===== src/rtl/rr_mem_arbiter_pkg.sv =====


package arbiter_types;
  typedef enum logic [1:0] {
    IDLE = 2'd0,
    BUSY = 2'd1,
    DONE = 2'd2
  } arb_state_t;

  // Width of a port index; a single-port build still needs one bit.
  function automatic int idx_width(input int n);
    return (n <= 1) ? 1 : $clog2(n);
  endfunction
endpackage


===== src/rtl/rr_mem_arbiter_picker.sv =====
// Combinational round-robin picker: first pending port after last_grant,
// wrapping modulo NUM_PORTS.
module rr_priority_picker
  import arbiter_types::*;
#(
  parameter int NUM_PORTS = 2,
  localparam int IDX_W = idx_width(NUM_PORTS)
) (
  input  logic [NUM_PORTS-1:0] pending,
  input  logic [IDX_W-1:0]     last_grant,
  output logic [NUM_PORTS-1:0] grant,
  output logic [IDX_W-1:0]     grant_idx,
  output logic                 any
);

  logic [IDX_W-1:0] cand;

  always_comb begin
    grant     = '0;
    grant_idx = '0;
    any       = 1'b0;
    cand      = '0;
    for (int i = 1; i <= NUM_PORTS; i++) begin
      cand = IDX_W'((int'(last_grant) + i) % NUM_PORTS);
      if (!any && pending[cand]) begin
        any         = 1'b1;
        grant[cand] = 1'b1;
        grant_idx   = cand;
      end
    end
  end

endmodule


===== src/rtl/rr_mem_arbiter.sv =====
// N-port round-robin cache-line arbiter onto one memory port (IDLE/BUSY/DONE).
// Optional RR_ARBITER_WRITE_FIRST_EN restricts arbitration to writers when any exist.
module rr_mem_arbiter
  import arbiter_types::*;
#(
  parameter int NUM_PORTS  = 2,
  parameter int LINE_WIDTH = 256,
  parameter int ADDR_WIDTH = 32
) (
  input  logic                             clk,
  input  logic                             rst,
  input  logic [NUM_PORTS*ADDR_WIDTH-1:0]  req_address,
  input  logic [NUM_PORTS-1:0]             req_read,
  input  logic [NUM_PORTS-1:0]             req_write,
  input  logic [NUM_PORTS*LINE_WIDTH-1:0]  req_wdata,
  output logic [NUM_PORTS-1:0]             req_resp,
  output logic [LINE_WIDTH-1:0]            req_rdata,
  output logic [ADDR_WIDTH-1:0]            pmem_address,
  output logic                             pmem_read,
  output logic                             pmem_write,
  output logic [LINE_WIDTH-1:0]            pmem_wdata,
  input  logic [LINE_WIDTH-1:0]            pmem_rdata,
  input  logic                             pmem_resp,
  output arb_state_t                       dbg_state
);

  localparam int IDX_W = idx_width(NUM_PORTS);

  // Handshake: a port holds read/write, address and wdata until req_resp[i]
  // pulses (one cycle, in DONE), then drops the request the following cycle.
  arb_state_t           state;
  logic [IDX_W-1:0]     last_grant;
  logic [IDX_W-1:0]     grant_q;
  logic [NUM_PORTS-1:0] grant_vec_q;

  logic [NUM_PORTS-1:0] pending;
  logic [NUM_PORTS-1:0] cand;
  logic [NUM_PORTS-1:0] pick_vec;
  logic [IDX_W-1:0]     pick_idx;
  logic                 pick_any;
  logic                 pick_is_write;

  logic [ADDR_WIDTH-1:0] addr_arr  [NUM_PORTS];
  logic [LINE_WIDTH-1:0] wdata_arr [NUM_PORTS];

  for (genvar g = 0; g < NUM_PORTS; g++) begin : g_unpack
    assign addr_arr[g]  = req_address[g*ADDR_WIDTH +: ADDR_WIDTH];
    assign wdata_arr[g] = req_wdata[g*LINE_WIDTH +: LINE_WIDTH];
  end

  always_comb begin
    pending = req_read | req_write;
`ifdef RR_ARBITER_WRITE_FIRST_EN
    // Dirty-line write-backs drain ahead of fills.
    cand = (|req_write) ? req_write : pending;
`else
    cand = pending;
`endif
  end

  rr_priority_picker #(.NUM_PORTS(NUM_PORTS)) u_picker (
    .pending    (cand),
    .last_grant (last_grant),
    .grant      (pick_vec),
    .grant_idx  (pick_idx),
    .any        (pick_any)
  );

  // Read+write on one port resolves as a write.
  assign pick_is_write = |(pick_vec & req_write);
  assign dbg_state     = state;

  always_ff @(posedge clk) begin
    if (rst) begin
      state        <= IDLE;
      last_grant   <= IDX_W'(NUM_PORTS - 1);
      grant_q      <= '0;
      grant_vec_q  <= '0;
      req_resp     <= '0;
      req_rdata    <= '0;
      pmem_address <= '0;
      pmem_read    <= 1'b0;
      pmem_write   <= 1'b0;
      pmem_wdata   <= '0;
    end else begin
      case (state)
        IDLE: begin
          if (pick_any) begin
            grant_q      <= pick_idx;
            grant_vec_q  <= pick_vec;
            pmem_address <= addr_arr[pick_idx];
            pmem_wdata   <= wdata_arr[pick_idx];
            pmem_write   <= pick_is_write;
            pmem_read    <= !pick_is_write;
            state        <= BUSY;
          end
        end
        BUSY: begin
          if (pmem_resp) begin
            req_rdata  <= pmem_rdata;
            pmem_read  <= 1'b0;
            pmem_write <= 1'b0;
            req_resp   <= grant_vec_q;
            state      <= DONE;
          end
        end
        DONE: begin
          req_resp   <= '0;
          last_grant <= grant_q;
          state      <= IDLE;
        end
        default: state <= IDLE;
      endcase
    end
  end

`ifndef SYNTHESIS
  // A port asserting read and write together is a requester bug.
  a_no_dual_cmd: assert property (@(posedge clk) disable iff (rst)
    !(|(req_read & req_write)));
`endif

endmodule


===== config.mk =====
export PLATFORM = asap7
export DESIGN_NAME = rr_mem_arbiter
export DESIGN_NICKNAME = d
export VERILOG_FILES = /design/src/rtl/rr_mem_arbiter_pkg.sv /design/src/rtl/rr_mem_arbiter_picker.sv /design/src/rtl/rr_mem_arbiter.sv
export SDC_FILE = /design/constraint.sdc
export NUM_CORES = 1
export LEC_CHECK = 0
export ABC_AREA = 0
export BUFFER_PORTS_ARGS = -buffer_cell BUFx3_ASAP7_75t_R
export CORE_AREA = 2.5 2.5 45.6 45.8
export CORNER = TC
export DETAILED_ROUTE_END_ITERATION = 8
export DIE_AREA = 0 0 48.1 48.3
export PLACE_DENSITY = 0.52
export SLEW_MARGIN = 20
export SYNTH_ARGS = -nofsm -noshare
export SYNTH_HDL_FRONTEND = slang
export SYNTH_SLANG_ARGS = --single-unit

===== constraint.sdc =====
# times in ps, capacitances in fF
create_clock -name clk -period 780 [get_ports clk]
set_clock_uncertainty 15 [all_clocks]
set_input_delay 78 -clock clk [delete_from_list [all_inputs] [get_ports clk]]
set_output_delay 78 -clock clk [all_outputs]
set_load 1 [all_outputs]

==> run_summary.xml, run 1 <==
<?xml version="1.0" encoding="UTF-8"?>
<metrics>
  <group name="timing">
    <metric name="final_hold_violation_count" unit="">0</metric>
    <metric name="setup_ws" unit="ps">341</metric>
    <metric name="fmaxAchievable" unit="MHz">2280</metric>
    <metric name="tightest_slew" unit="ps">255</metric>
    <metric name="layout_worst_path_cycle_share" unit="">0.563</metric>
    <metric name="setup_violations" unit="">0</metric>
    <metric name="maxSlewViolCount" unit="">0</metric>
    <metric name="rsz0062_at_grt" unit="">no</metric>
    <metric name="max_slew_margin" unit="">0.204</metric>
    <metric name="final.min_clock_period" unit="ps">439</metric>
    <metric name="finalSetupTns" unit="ps">0</metric>
  </group>
  <group name="clocking">
    <metric name="root_buffer" unit="">BUFx16f_ASAP7_75t_R</metric>
    <metric name="cts_tree" unit="">done</metric>
    <metric name="clock_slew_at_reported_path_ffs" unit="ps">18</metric>
    <metric name="postCtsResizedCells" unit="">0</metric>
    <metric name="cts_inserted_buffers" unit="">36</metric>
    <metric name="depth_of_the_cts_h_tree" unit="">2</metric>
    <metric name="worst_skew_pair.late_latency" unit="ps">87</metric>
    <metric name="cts_sinks" unit="">553</metric>
    <metric name="clk_path_buf_depth" unit="">3</metric>
  </group>
  <group name="routing">
    <metric name="via_count" unit="">36300</metric>
    <metric name="drt-initial-drc-count" unit="">567</metric>
    <metric name="wl" unit="um">20200</metric>
    <metric name="drt_first_pass_iters" unit="">4</metric>
    <metric name="routedWlPerCell" unit="um">3.82</metric>
    <metric name="post_drt_via_cell_ratio" unit="">6.85</metric>
    <metric name="detail_route.drc_violations" unit="">0</metric>
    <metric name="route.antenna.remaining_nets" unit="">0</metric>
  </group>
  <group name="floorplan">
    <metric name="core_area" unit="um^2">1850</metric>
    <metric name="design.portCount" unit="">1389</metric>
    <metric name="initial_core_util" unit="">0.200</metric>
    <metric name="core.rowCount" unit="">159</metric>
    <metric name="die_area" unit="um^2">2320</metric>
    <metric name="fp.dieW" unit="um">48.1</metric>
    <metric name="dieHeight" unit="um">48.3</metric>
  </group>
  <group name="job">
    <metric name="max_cap_viol_count" unit="">0</metric>
  </group>
  <group name="worst_setup_path">
    <metric name="crit_required" unit="ps">835</metric>
    <metric name="timing.critical_path.from_type" unit="">flop</metric>
    <metric name="end_kind" unit="">flop</metric>
    <metric name="worst_path_class_setup" unit="">flop to flop</metric>
    <metric name="arrival" unit="ps">494</metric>
    <metric name="crit_path_max_fanout" unit="">68</metric>
  </group>
  <group name="synth">
    <metric name="synth_seq_area_share" unit="">0.436</metric>
    <metric name="yosysTopAreaCell" unit="">DFFHQNx1_ASAP7_75t_R</metric>
    <metric name="ys_ff_latch" unit="">553</metric>
    <metric name="synth_cells" unit="">3056</metric>
    <metric name="syn_avg_cell_area" unit="um^2">0.121</metric>
    <metric name="post_synth_arst_share" unit="">0</metric>
    <metric name="nets_in_the_synthesized_netlist" unit="">3895</metric>
    <metric name="netlist-cell-type-count" unit="">20</metric>
    <metric name="post-synth-top-count-cell" unit="">OA21x2_ASAP7_75t_R</metric>
    <metric name="synth.cell_area" unit="um^2">370</metric>
    <metric name="synth-main-ff-cell" unit="">DFFHQNx1_ASAP7_75t_R</metric>
    <metric name="yosys-top-cells-count" unit="">OA21x2_ASAP7_75t_R (580), DFFHQNx1_ASAP7_75t_R (553), INVx1_ASAP7_75t_R (553)</metric>
    <metric name="yosys-top-cells-area" unit="">DFFHQNx1_ASAP7_75t_R (44%), OA21x2_ASAP7_75t_R (16%), OA211x2_ASAP7_75t_R (8.1%)</metric>
    <metric name="yosys.area.top_type_share" unit="">0.436</metric>
    <metric name="synth.yosys.warnings" unit="">1</metric>
  </group>
  <group name="grt">
    <metric name="grt_busiest_layer" unit="">M2</metric>
    <metric name="m3_capacity_usage_during_global_routing" unit="">0.168</metric>
    <metric name="grt_usage" unit="">0.0987</metric>
    <metric name="globalRouteOverflowTotal" unit="">0</metric>
    <metric name="grt_first_pass_wirelength" unit="um">26300</metric>
    <metric name="grt_pass1_vias" unit="">32700</metric>
    <metric name="grt_start_max_net_pins" unit="">133</metric>
    <metric name="grt_use_m2" unit="">0.175</metric>
    <metric name="global_route.usage.m4" unit="">0.0919</metric>
  </group>
  <group name="pwr">
    <metric name="totalPowerFinal" unit="mW">2.67</metric>
    <metric name="power.static_leakage" unit="nW">542</metric>
    <metric name="p_per_area" unit="nW/um^2">4850</metric>
    <metric name="power.ir.vdd_worst" unit="mV">3.20</metric>
  </group>
  <group name="final_layout">
    <metric name="fin_nets" unit="">5711</metric>
    <metric name="antenna_cells" unit="">0</metric>
    <metric name="flow.area_growth_from_synthesis" unit="%">49.2</metric>
    <metric name="drive_above_1_share" unit="">0.658</metric>
  </group>
  <group name="run_status">
    <metric name="run_status" unit="">finished, final reports clean</metric>
  </group>
  <group name="place">
    <metric name="post_placement_setup_slack" unit="ps">357</metric>
    <metric name="detail_placement_hpwl" unit="um">16500</metric>
    <metric name="io_buffers" unit="">1388</metric>
    <metric name="global_placer_s_final_weighted_congestion" unit="">0.607</metric>
  </group>
  <group name="worst_hold_path">
    <metric name="hold_crit_path_type" unit="">input port to flop</metric>
  </group>
</metrics>
[state kept, by name (all words and copies together) (netlist names)]
signal / count
pmem_wdata: 256
req_rdata: 256
pmem_address: 32
dbg_state: 2
req_resp: 2
grant_q: 1
grant_vec_q: 1
last_grant: 1
pmem_read: 1
pmem_write: 1
[final cells by class]
| type | count | area [um^2] |
|---|---|---|
| Multi-Input combinational cell | 1703 | 165 |
| Timing Repair Buffer | 2023 | 170 |
| Clock inverter | 7 | 0.977 |
| Sequential cell | 553 | 161 |
| Fill cell | 8512 | 1300 |
| Clock buffer | 56 | 18.5 |
| Tap cell | 398 | 11.6 |
| Inverter | 555 | 24.4 |
[path summary, 6_finish.rpt]
check,start,end,slack [ps],cells past startpoint
max,dbg_state[1],req_rdata[126],341,7
min,req_wdata[187],pmem_wdata[187],14,3
max reg2reg,dbg_state[1],req_rdata[126],341,7
min reg2reg,req_resp[1],req_resp[1],55,2
[timing repair]
| item | in CTS | in global routing |
|---|---|---|
| hold endpoints to repair | 444 | 0 |
| setup buffers | 0 | 0 |
| hold buffers | 596 | 0 |
[power by group]
| part | internal [mW] | leakage, nW | switching, mW |
|---|---|---|---|
| Sequential | 0.965 | 125 | 0.0379 |
| Combinational | 0.464 | 387 | 0.335 |
| Clock | 0.531 | 30.6 | 0.342 |
| Total | 1.96 | 542 | 0.714 |
[critical path, stage by stage (launching register included)]
cell and delay, ps:
DFFHQNx1_ASAP7_75t_R 75, INVx3_ASAP7_75t_R 23, OR3x1_ASAP7_75t_R 68, BUFx6f_ASAP7_75t_R 38, BUFx24_ASAP7_75t_R 29, BUFx24_ASAP7_75t_R 57
NAND2x1_ASAP7_75t_R 23, OA211x2_ASAP7_75t_R 29
[per-layer routing]
metal | up-vias | routed length (um)
M7 | - | 1
M6 | 12 | 56
M5 | 22 | 2120
M4 | 876 | 3980
M3 | 2958 | 7880
M2 | 19000 | 6190
M1 | 13400 | -
[through the flow]
stage          std cells  cell area (um^2)   util  hold slack [ps]
5_1_grt             5295               552  0.299             5.28
4_1_cts             5292               551  0.298           0.0124
3_3_place_gp        4633               488  0.264             54.2
6_report            5295               552  0.299             13.8
2_1_floorplan       3056               370      -             48.7
3_5_place_dp        4633               488  0.264             54.2
[cell families after synthesis]
logic type      count (synthesis)  synth area share
compound gates               1140             0.313
flops                         553             0.436
buf+inv                       800             0.118
simple gates                  563             0.133
[cell usage in the layout (no fill, tap or decap), types with 4 or more instances in the layout]
master                instances
BUFx3_ASAP7_75t_R          1412
BUFx2_ASAP7_75t_R           601
OA21x2_ASAP7_75t_R          580
INVx1_ASAP7_75t_R           553
DFFHQNx1_ASAP7_75t_R        553
AO21x1_ASAP7_75t_R          295
AND2x2_ASAP7_75t_R          291
NAND2x1_ASAP7_75t_R         258
OA211x2_ASAP7_75t_R         257
BUFx24_ASAP7_75t_R           36
BUFx6f_ASAP7_75t_R           11
BUFx10_ASAP7_75t_R            8
BUFx4f_ASAP7_75t_R            6
BUFx16f_ASAP7_75t_R           5
OR3x1_ASAP7_75t_R             4
OR2x2_ASAP7_75t_R             4
AOI21x1_ASAP7_75t_R           4
AND3x1_ASAP7_75t_R            4
INVx3_ASAP7_75t_R             4
Power figures use the tool's default switching activity.
==> run 2: changes to the inputs <==
--- a/config.mk
+++ b/config.mk
@@ -11,7 +11,7 @@
 export CORNER = TC
 export DETAILED_ROUTE_END_ITERATION = 8
 export DIE_AREA = 0 0 48.1 48.3
-export PLACE_DENSITY = 0.52
+export PLACE_DENSITY = 0.54
 export SLEW_MARGIN = 20
 export SYNTH_ARGS = -nofsm -noshare
 export SYNTH_HDL_FRONTEND = slang
==> constraint.sdc (replaced) <==
# times in ps, capacitances in fF
create_clock -name clk -period 375 [get_ports clk]
set_clock_uncertainty 15 [all_clocks]
set_input_delay 37.5 -clock clk [delete_from_list [all_inputs] [get_ports clk]]
set_output_delay 37.5 -clock clk [all_outputs]
set_load 1 [all_outputs]
==> run 2 against run 1 <==
  * First-iteration DRC count is 34% higher
  * Combinational power grew to 2.6 times the previous value
  * Highest routed layer unchanged
  * Wire length up 6.6%
  * Critical endpoint is now pmem_wdata[180]
  * Largest cell class unchanged
  * Utilization rose by 6.1 points
  * Non-clock buffer count up 1519
==> run_summary.xml, run 2 (synthesized netlist as in run 1, its figures left out) <==
<?xml version="1.0" encoding="UTF-8"?>
<metrics>
  <group name="run_status">
    <metric name="run_status" unit="">finished, final reports clean</metric>
  </group>
  <group name="clocking">
    <metric name="depth_of_the_cts_h_tree" unit="">2</metric>
    <metric name="cts_inserted_buffers" unit="">36</metric>
    <metric name="post_cts_setup_buffer_count" unit="">0</metric>
    <metric name="root_buffer" unit="">BUFx16f_ASAP7_75t_R</metric>
    <metric name="clock_slew_at_reported_path_ffs" unit="ps">16</metric>
    <metric name="cts_sinks" unit="">553</metric>
    <metric name="cts_tree" unit="">done</metric>
    <metric name="worst_skew_pair.late_latency" unit="ps">86</metric>
    <metric name="clk_path_buf_depth" unit="">3</metric>
  </group>
  <group name="timing">
    <metric name="tightest_slew" unit="ps">259</metric>
    <metric name="finalSetupTns" unit="ps">0</metric>
    <metric name="setup_violations" unit="">0</metric>
    <metric name="final_hold_violation_count" unit="">0</metric>
    <metric name="setup_ws" unit="ps">4.34</metric>
    <metric name="maxSlewViolCount" unit="">0</metric>
    <metric name="rsz0062_at_grt" unit="">no</metric>
    <metric name="fmaxAchievable" unit="MHz">2700</metric>
    <metric name="max_slew_margin" unit="">0.192</metric>
    <metric name="final.min_clock_period" unit="ps">371</metric>
    <metric name="layout_worst_path_cycle_share" unit="">0.988</metric>
  </group>
  <group name="floorplan">
    <metric name="fp.dieW" unit="um">48.1</metric>
    <metric name="core.rowCount" unit="">159</metric>
    <metric name="core_area" unit="um^2">1850</metric>
    <metric name="initial_core_util" unit="">0.200</metric>
    <metric name="design.portCount" unit="">1389</metric>
    <metric name="dieHeight" unit="um">48.3</metric>
    <metric name="die_area" unit="um^2">2320</metric>
  </group>
  <group name="routing">
    <metric name="routed-wl-m4" unit="um">4160</metric>
    <metric name="drt-initial-drc-count" unit="">760</metric>
    <metric name="route.antenna.remaining_nets" unit="">0</metric>
    <metric name="post_drt_via_cell_ratio" unit="">6.46</metric>
    <metric name="m2_length" unit="um">6700</metric>
    <metric name="top_layer_used" unit="">M7</metric>
    <metric name="detail_route.drc_violations" unit="">0</metric>
    <metric name="routedWlPerCell" unit="um">3.16</metric>
    <metric name="via_count" unit="">44100</metric>
    <metric name="wl" unit="um">21600</metric>
    <metric name="m3RoutedLength" unit="um">8960</metric>
    <metric name="drt_first_pass_iters" unit="">4</metric>
  </group>
  <group name="place">
    <metric name="io_buffers" unit="">1388</metric>
    <metric name="detail_placement_hpwl" unit="um">16800</metric>
    <metric name="global_placer_s_final_weighted_congestion" unit="">0.624</metric>
    <metric name="post_placement_setup_slack" unit="ps">54.0</metric>
    <metric name="dp_cells" unit="">4667</metric>
    <metric name="detailed_place.area" unit="um^2">492</metric>
  </group>
  <group name="grt">
    <metric name="grt_start_max_net_pins" unit="">100</metric>
    <metric name="grt_pass1_vias" unit="">34400</metric>
    <metric name="grt_first_pass_wirelength" unit="um">26900</metric>
    <metric name="grt_usage" unit="">0.101</metric>
    <metric name="globalRouteOverflowTotal" unit="">0</metric>
  </group>
  <group name="worst_setup_path">
    <metric name="critPathLaunch" unit="">dbg_state[0]</metric>
    <metric name="crit_required" unit="ps">446</metric>
    <metric name="crit_path_max_fanout" unit="">78</metric>
    <metric name="timing.critical_path.from_type" unit="">flop</metric>
    <metric name="end_kind" unit="">flop</metric>
    <metric name="worst_path_class_setup" unit="">flop to flop</metric>
    <metric name="worst_r2r_startpoint" unit="">dbg_state[0]</metric>
    <metric name="arrival" unit="ps">441</metric>
  </group>
  <group name="pwr">
    <metric name="p_per_area" unit="nW/um^2">9000</metric>
    <metric name="totalPowerFinal" unit="mW">5.98</metric>
    <metric name="power.ir.vdd_worst" unit="mV">8.51</metric>
    <metric name="power.static_leakage" unit="nW">664</metric>
  </group>
  <group name="final_layout">
    <metric name="fillers" unit="">8570</metric>
    <metric name="layout.cell_area.non_filler" unit="um^2">665</metric>
    <metric name="antenna_cells" unit="">0</metric>
    <metric name="mostFrequentLayoutCell" unit="">BUFx2_ASAP7_75t_R</metric>
    <metric name="fin_nets" unit="">7230</metric>
    <metric name="reg.largest.list" unit="">pmem_wdata: 256 flops, req_rdata: 256 flops, pmem_address: 32 flops</metric>
    <metric name="most-common-layout-cells" unit="">BUFx2_ASAP7_75t_R (2086), BUFx3_ASAP7_75t_R (1426), OA21x2_ASAP7_75t_R (580), INVx1_ASAP7_75t_R (553), DFFHQNx1_ASAP7_75t_R (553)</metric>
    <metric name="drive_above_1_share" unit="">0.739</metric>
    <metric name="flow.area_growth_from_synthesis" unit="%">79.6</metric>
    <metric name="layout.cells.non_filler" unit="">6816</metric>
  </group>
  <group name="job">
    <metric name="max_cap_viol_count" unit="">0</metric>
  </group>
  <group name="worst_hold_path">
    <metric name="min_from" unit="">req_wdata[501]</metric>
    <metric name="hold_crit_path_type" unit="">input port to flop</metric>
  </group>
</metrics>
-- run 2: cell count changes in the layout (fill, tap and decap cells not counted), sizes merged --
cell	before	now
BUF	2079	3594
INV	561	567
-- run 2: cell type report --
cell class,instances,area [um^2],area share
Clock buffer,52,18.6,0.0280
Clock inverter,13,1.57,0.00237
Inverter,555,24.4,0.0367
Multi-Input combinational cell,1703,165,0.249
Sequential cell,553,161,0.243
Tap cell,398,11.6,0.0175
Timing Repair Buffer,3542,282,0.424
-- run 2: layer usage --
layer / vias to the layer above / global-route usage
M3: 3795 / 0.167
M2: 22900 / 0.178
M1: 16500 / -
M6: 4 / 0.0000260
M7: - / 0
M5: 8 / 0.0613
M4: 860 / 0.103
-- run 2: per-stage QoR --
step                      hold slack [ps]  utilization
after CTS                           -47.2        0.315
after floorplan                      41.9            -
final                                4.68        0.360
after global routing                -2.10        0.360
after detailed placement             52.1        0.267
after global placement               53.1        0.267
-- run 2: critical path: stages, from the launching register on --
cell,delay [ps]
DFFHQNx1_ASAP7_75t_R,71
AND2x2_ASAP7_75t_R,37
OAI21x1_ASAP7_75t_R,36
BUFx10_ASAP7_75t_R,47
AO21x1_ASAP7_75t_R,46
BUFx2_ASAP7_75t_R,20
OA21x2_ASAP7_75t_R,22
BUFx2_ASAP7_75t_R,18
-- run 2: timing repair --
| item | CTS | global route |
|---|---|---|
| endpoints found under the hold margin | 552 | 339 |
| gates resized for setup | 0 | 2 |
| setup endpoints to repair | 0 | 1 |
| hold buffers | 947 | 1137 |
-- run 2: final timing paths --
kind / endpoint / slack (ps) / depth (start not counted)
setup / recovery: pmem_wdata[180] / 4 / 7
hold / removal: pmem_wdata[245] / 5 / 4
setup reg to reg: pmem_wdata[180] / 4 / 7
hold reg to reg: req_resp[1] / 54 / 2
-- run 2: where the power goes --
group	internal [mW]	leakage (nW)	switching [mW]
logic	1.22	507	0.817
clock network	1.13	31.6	0.730
registers	2.01	125	0.0805
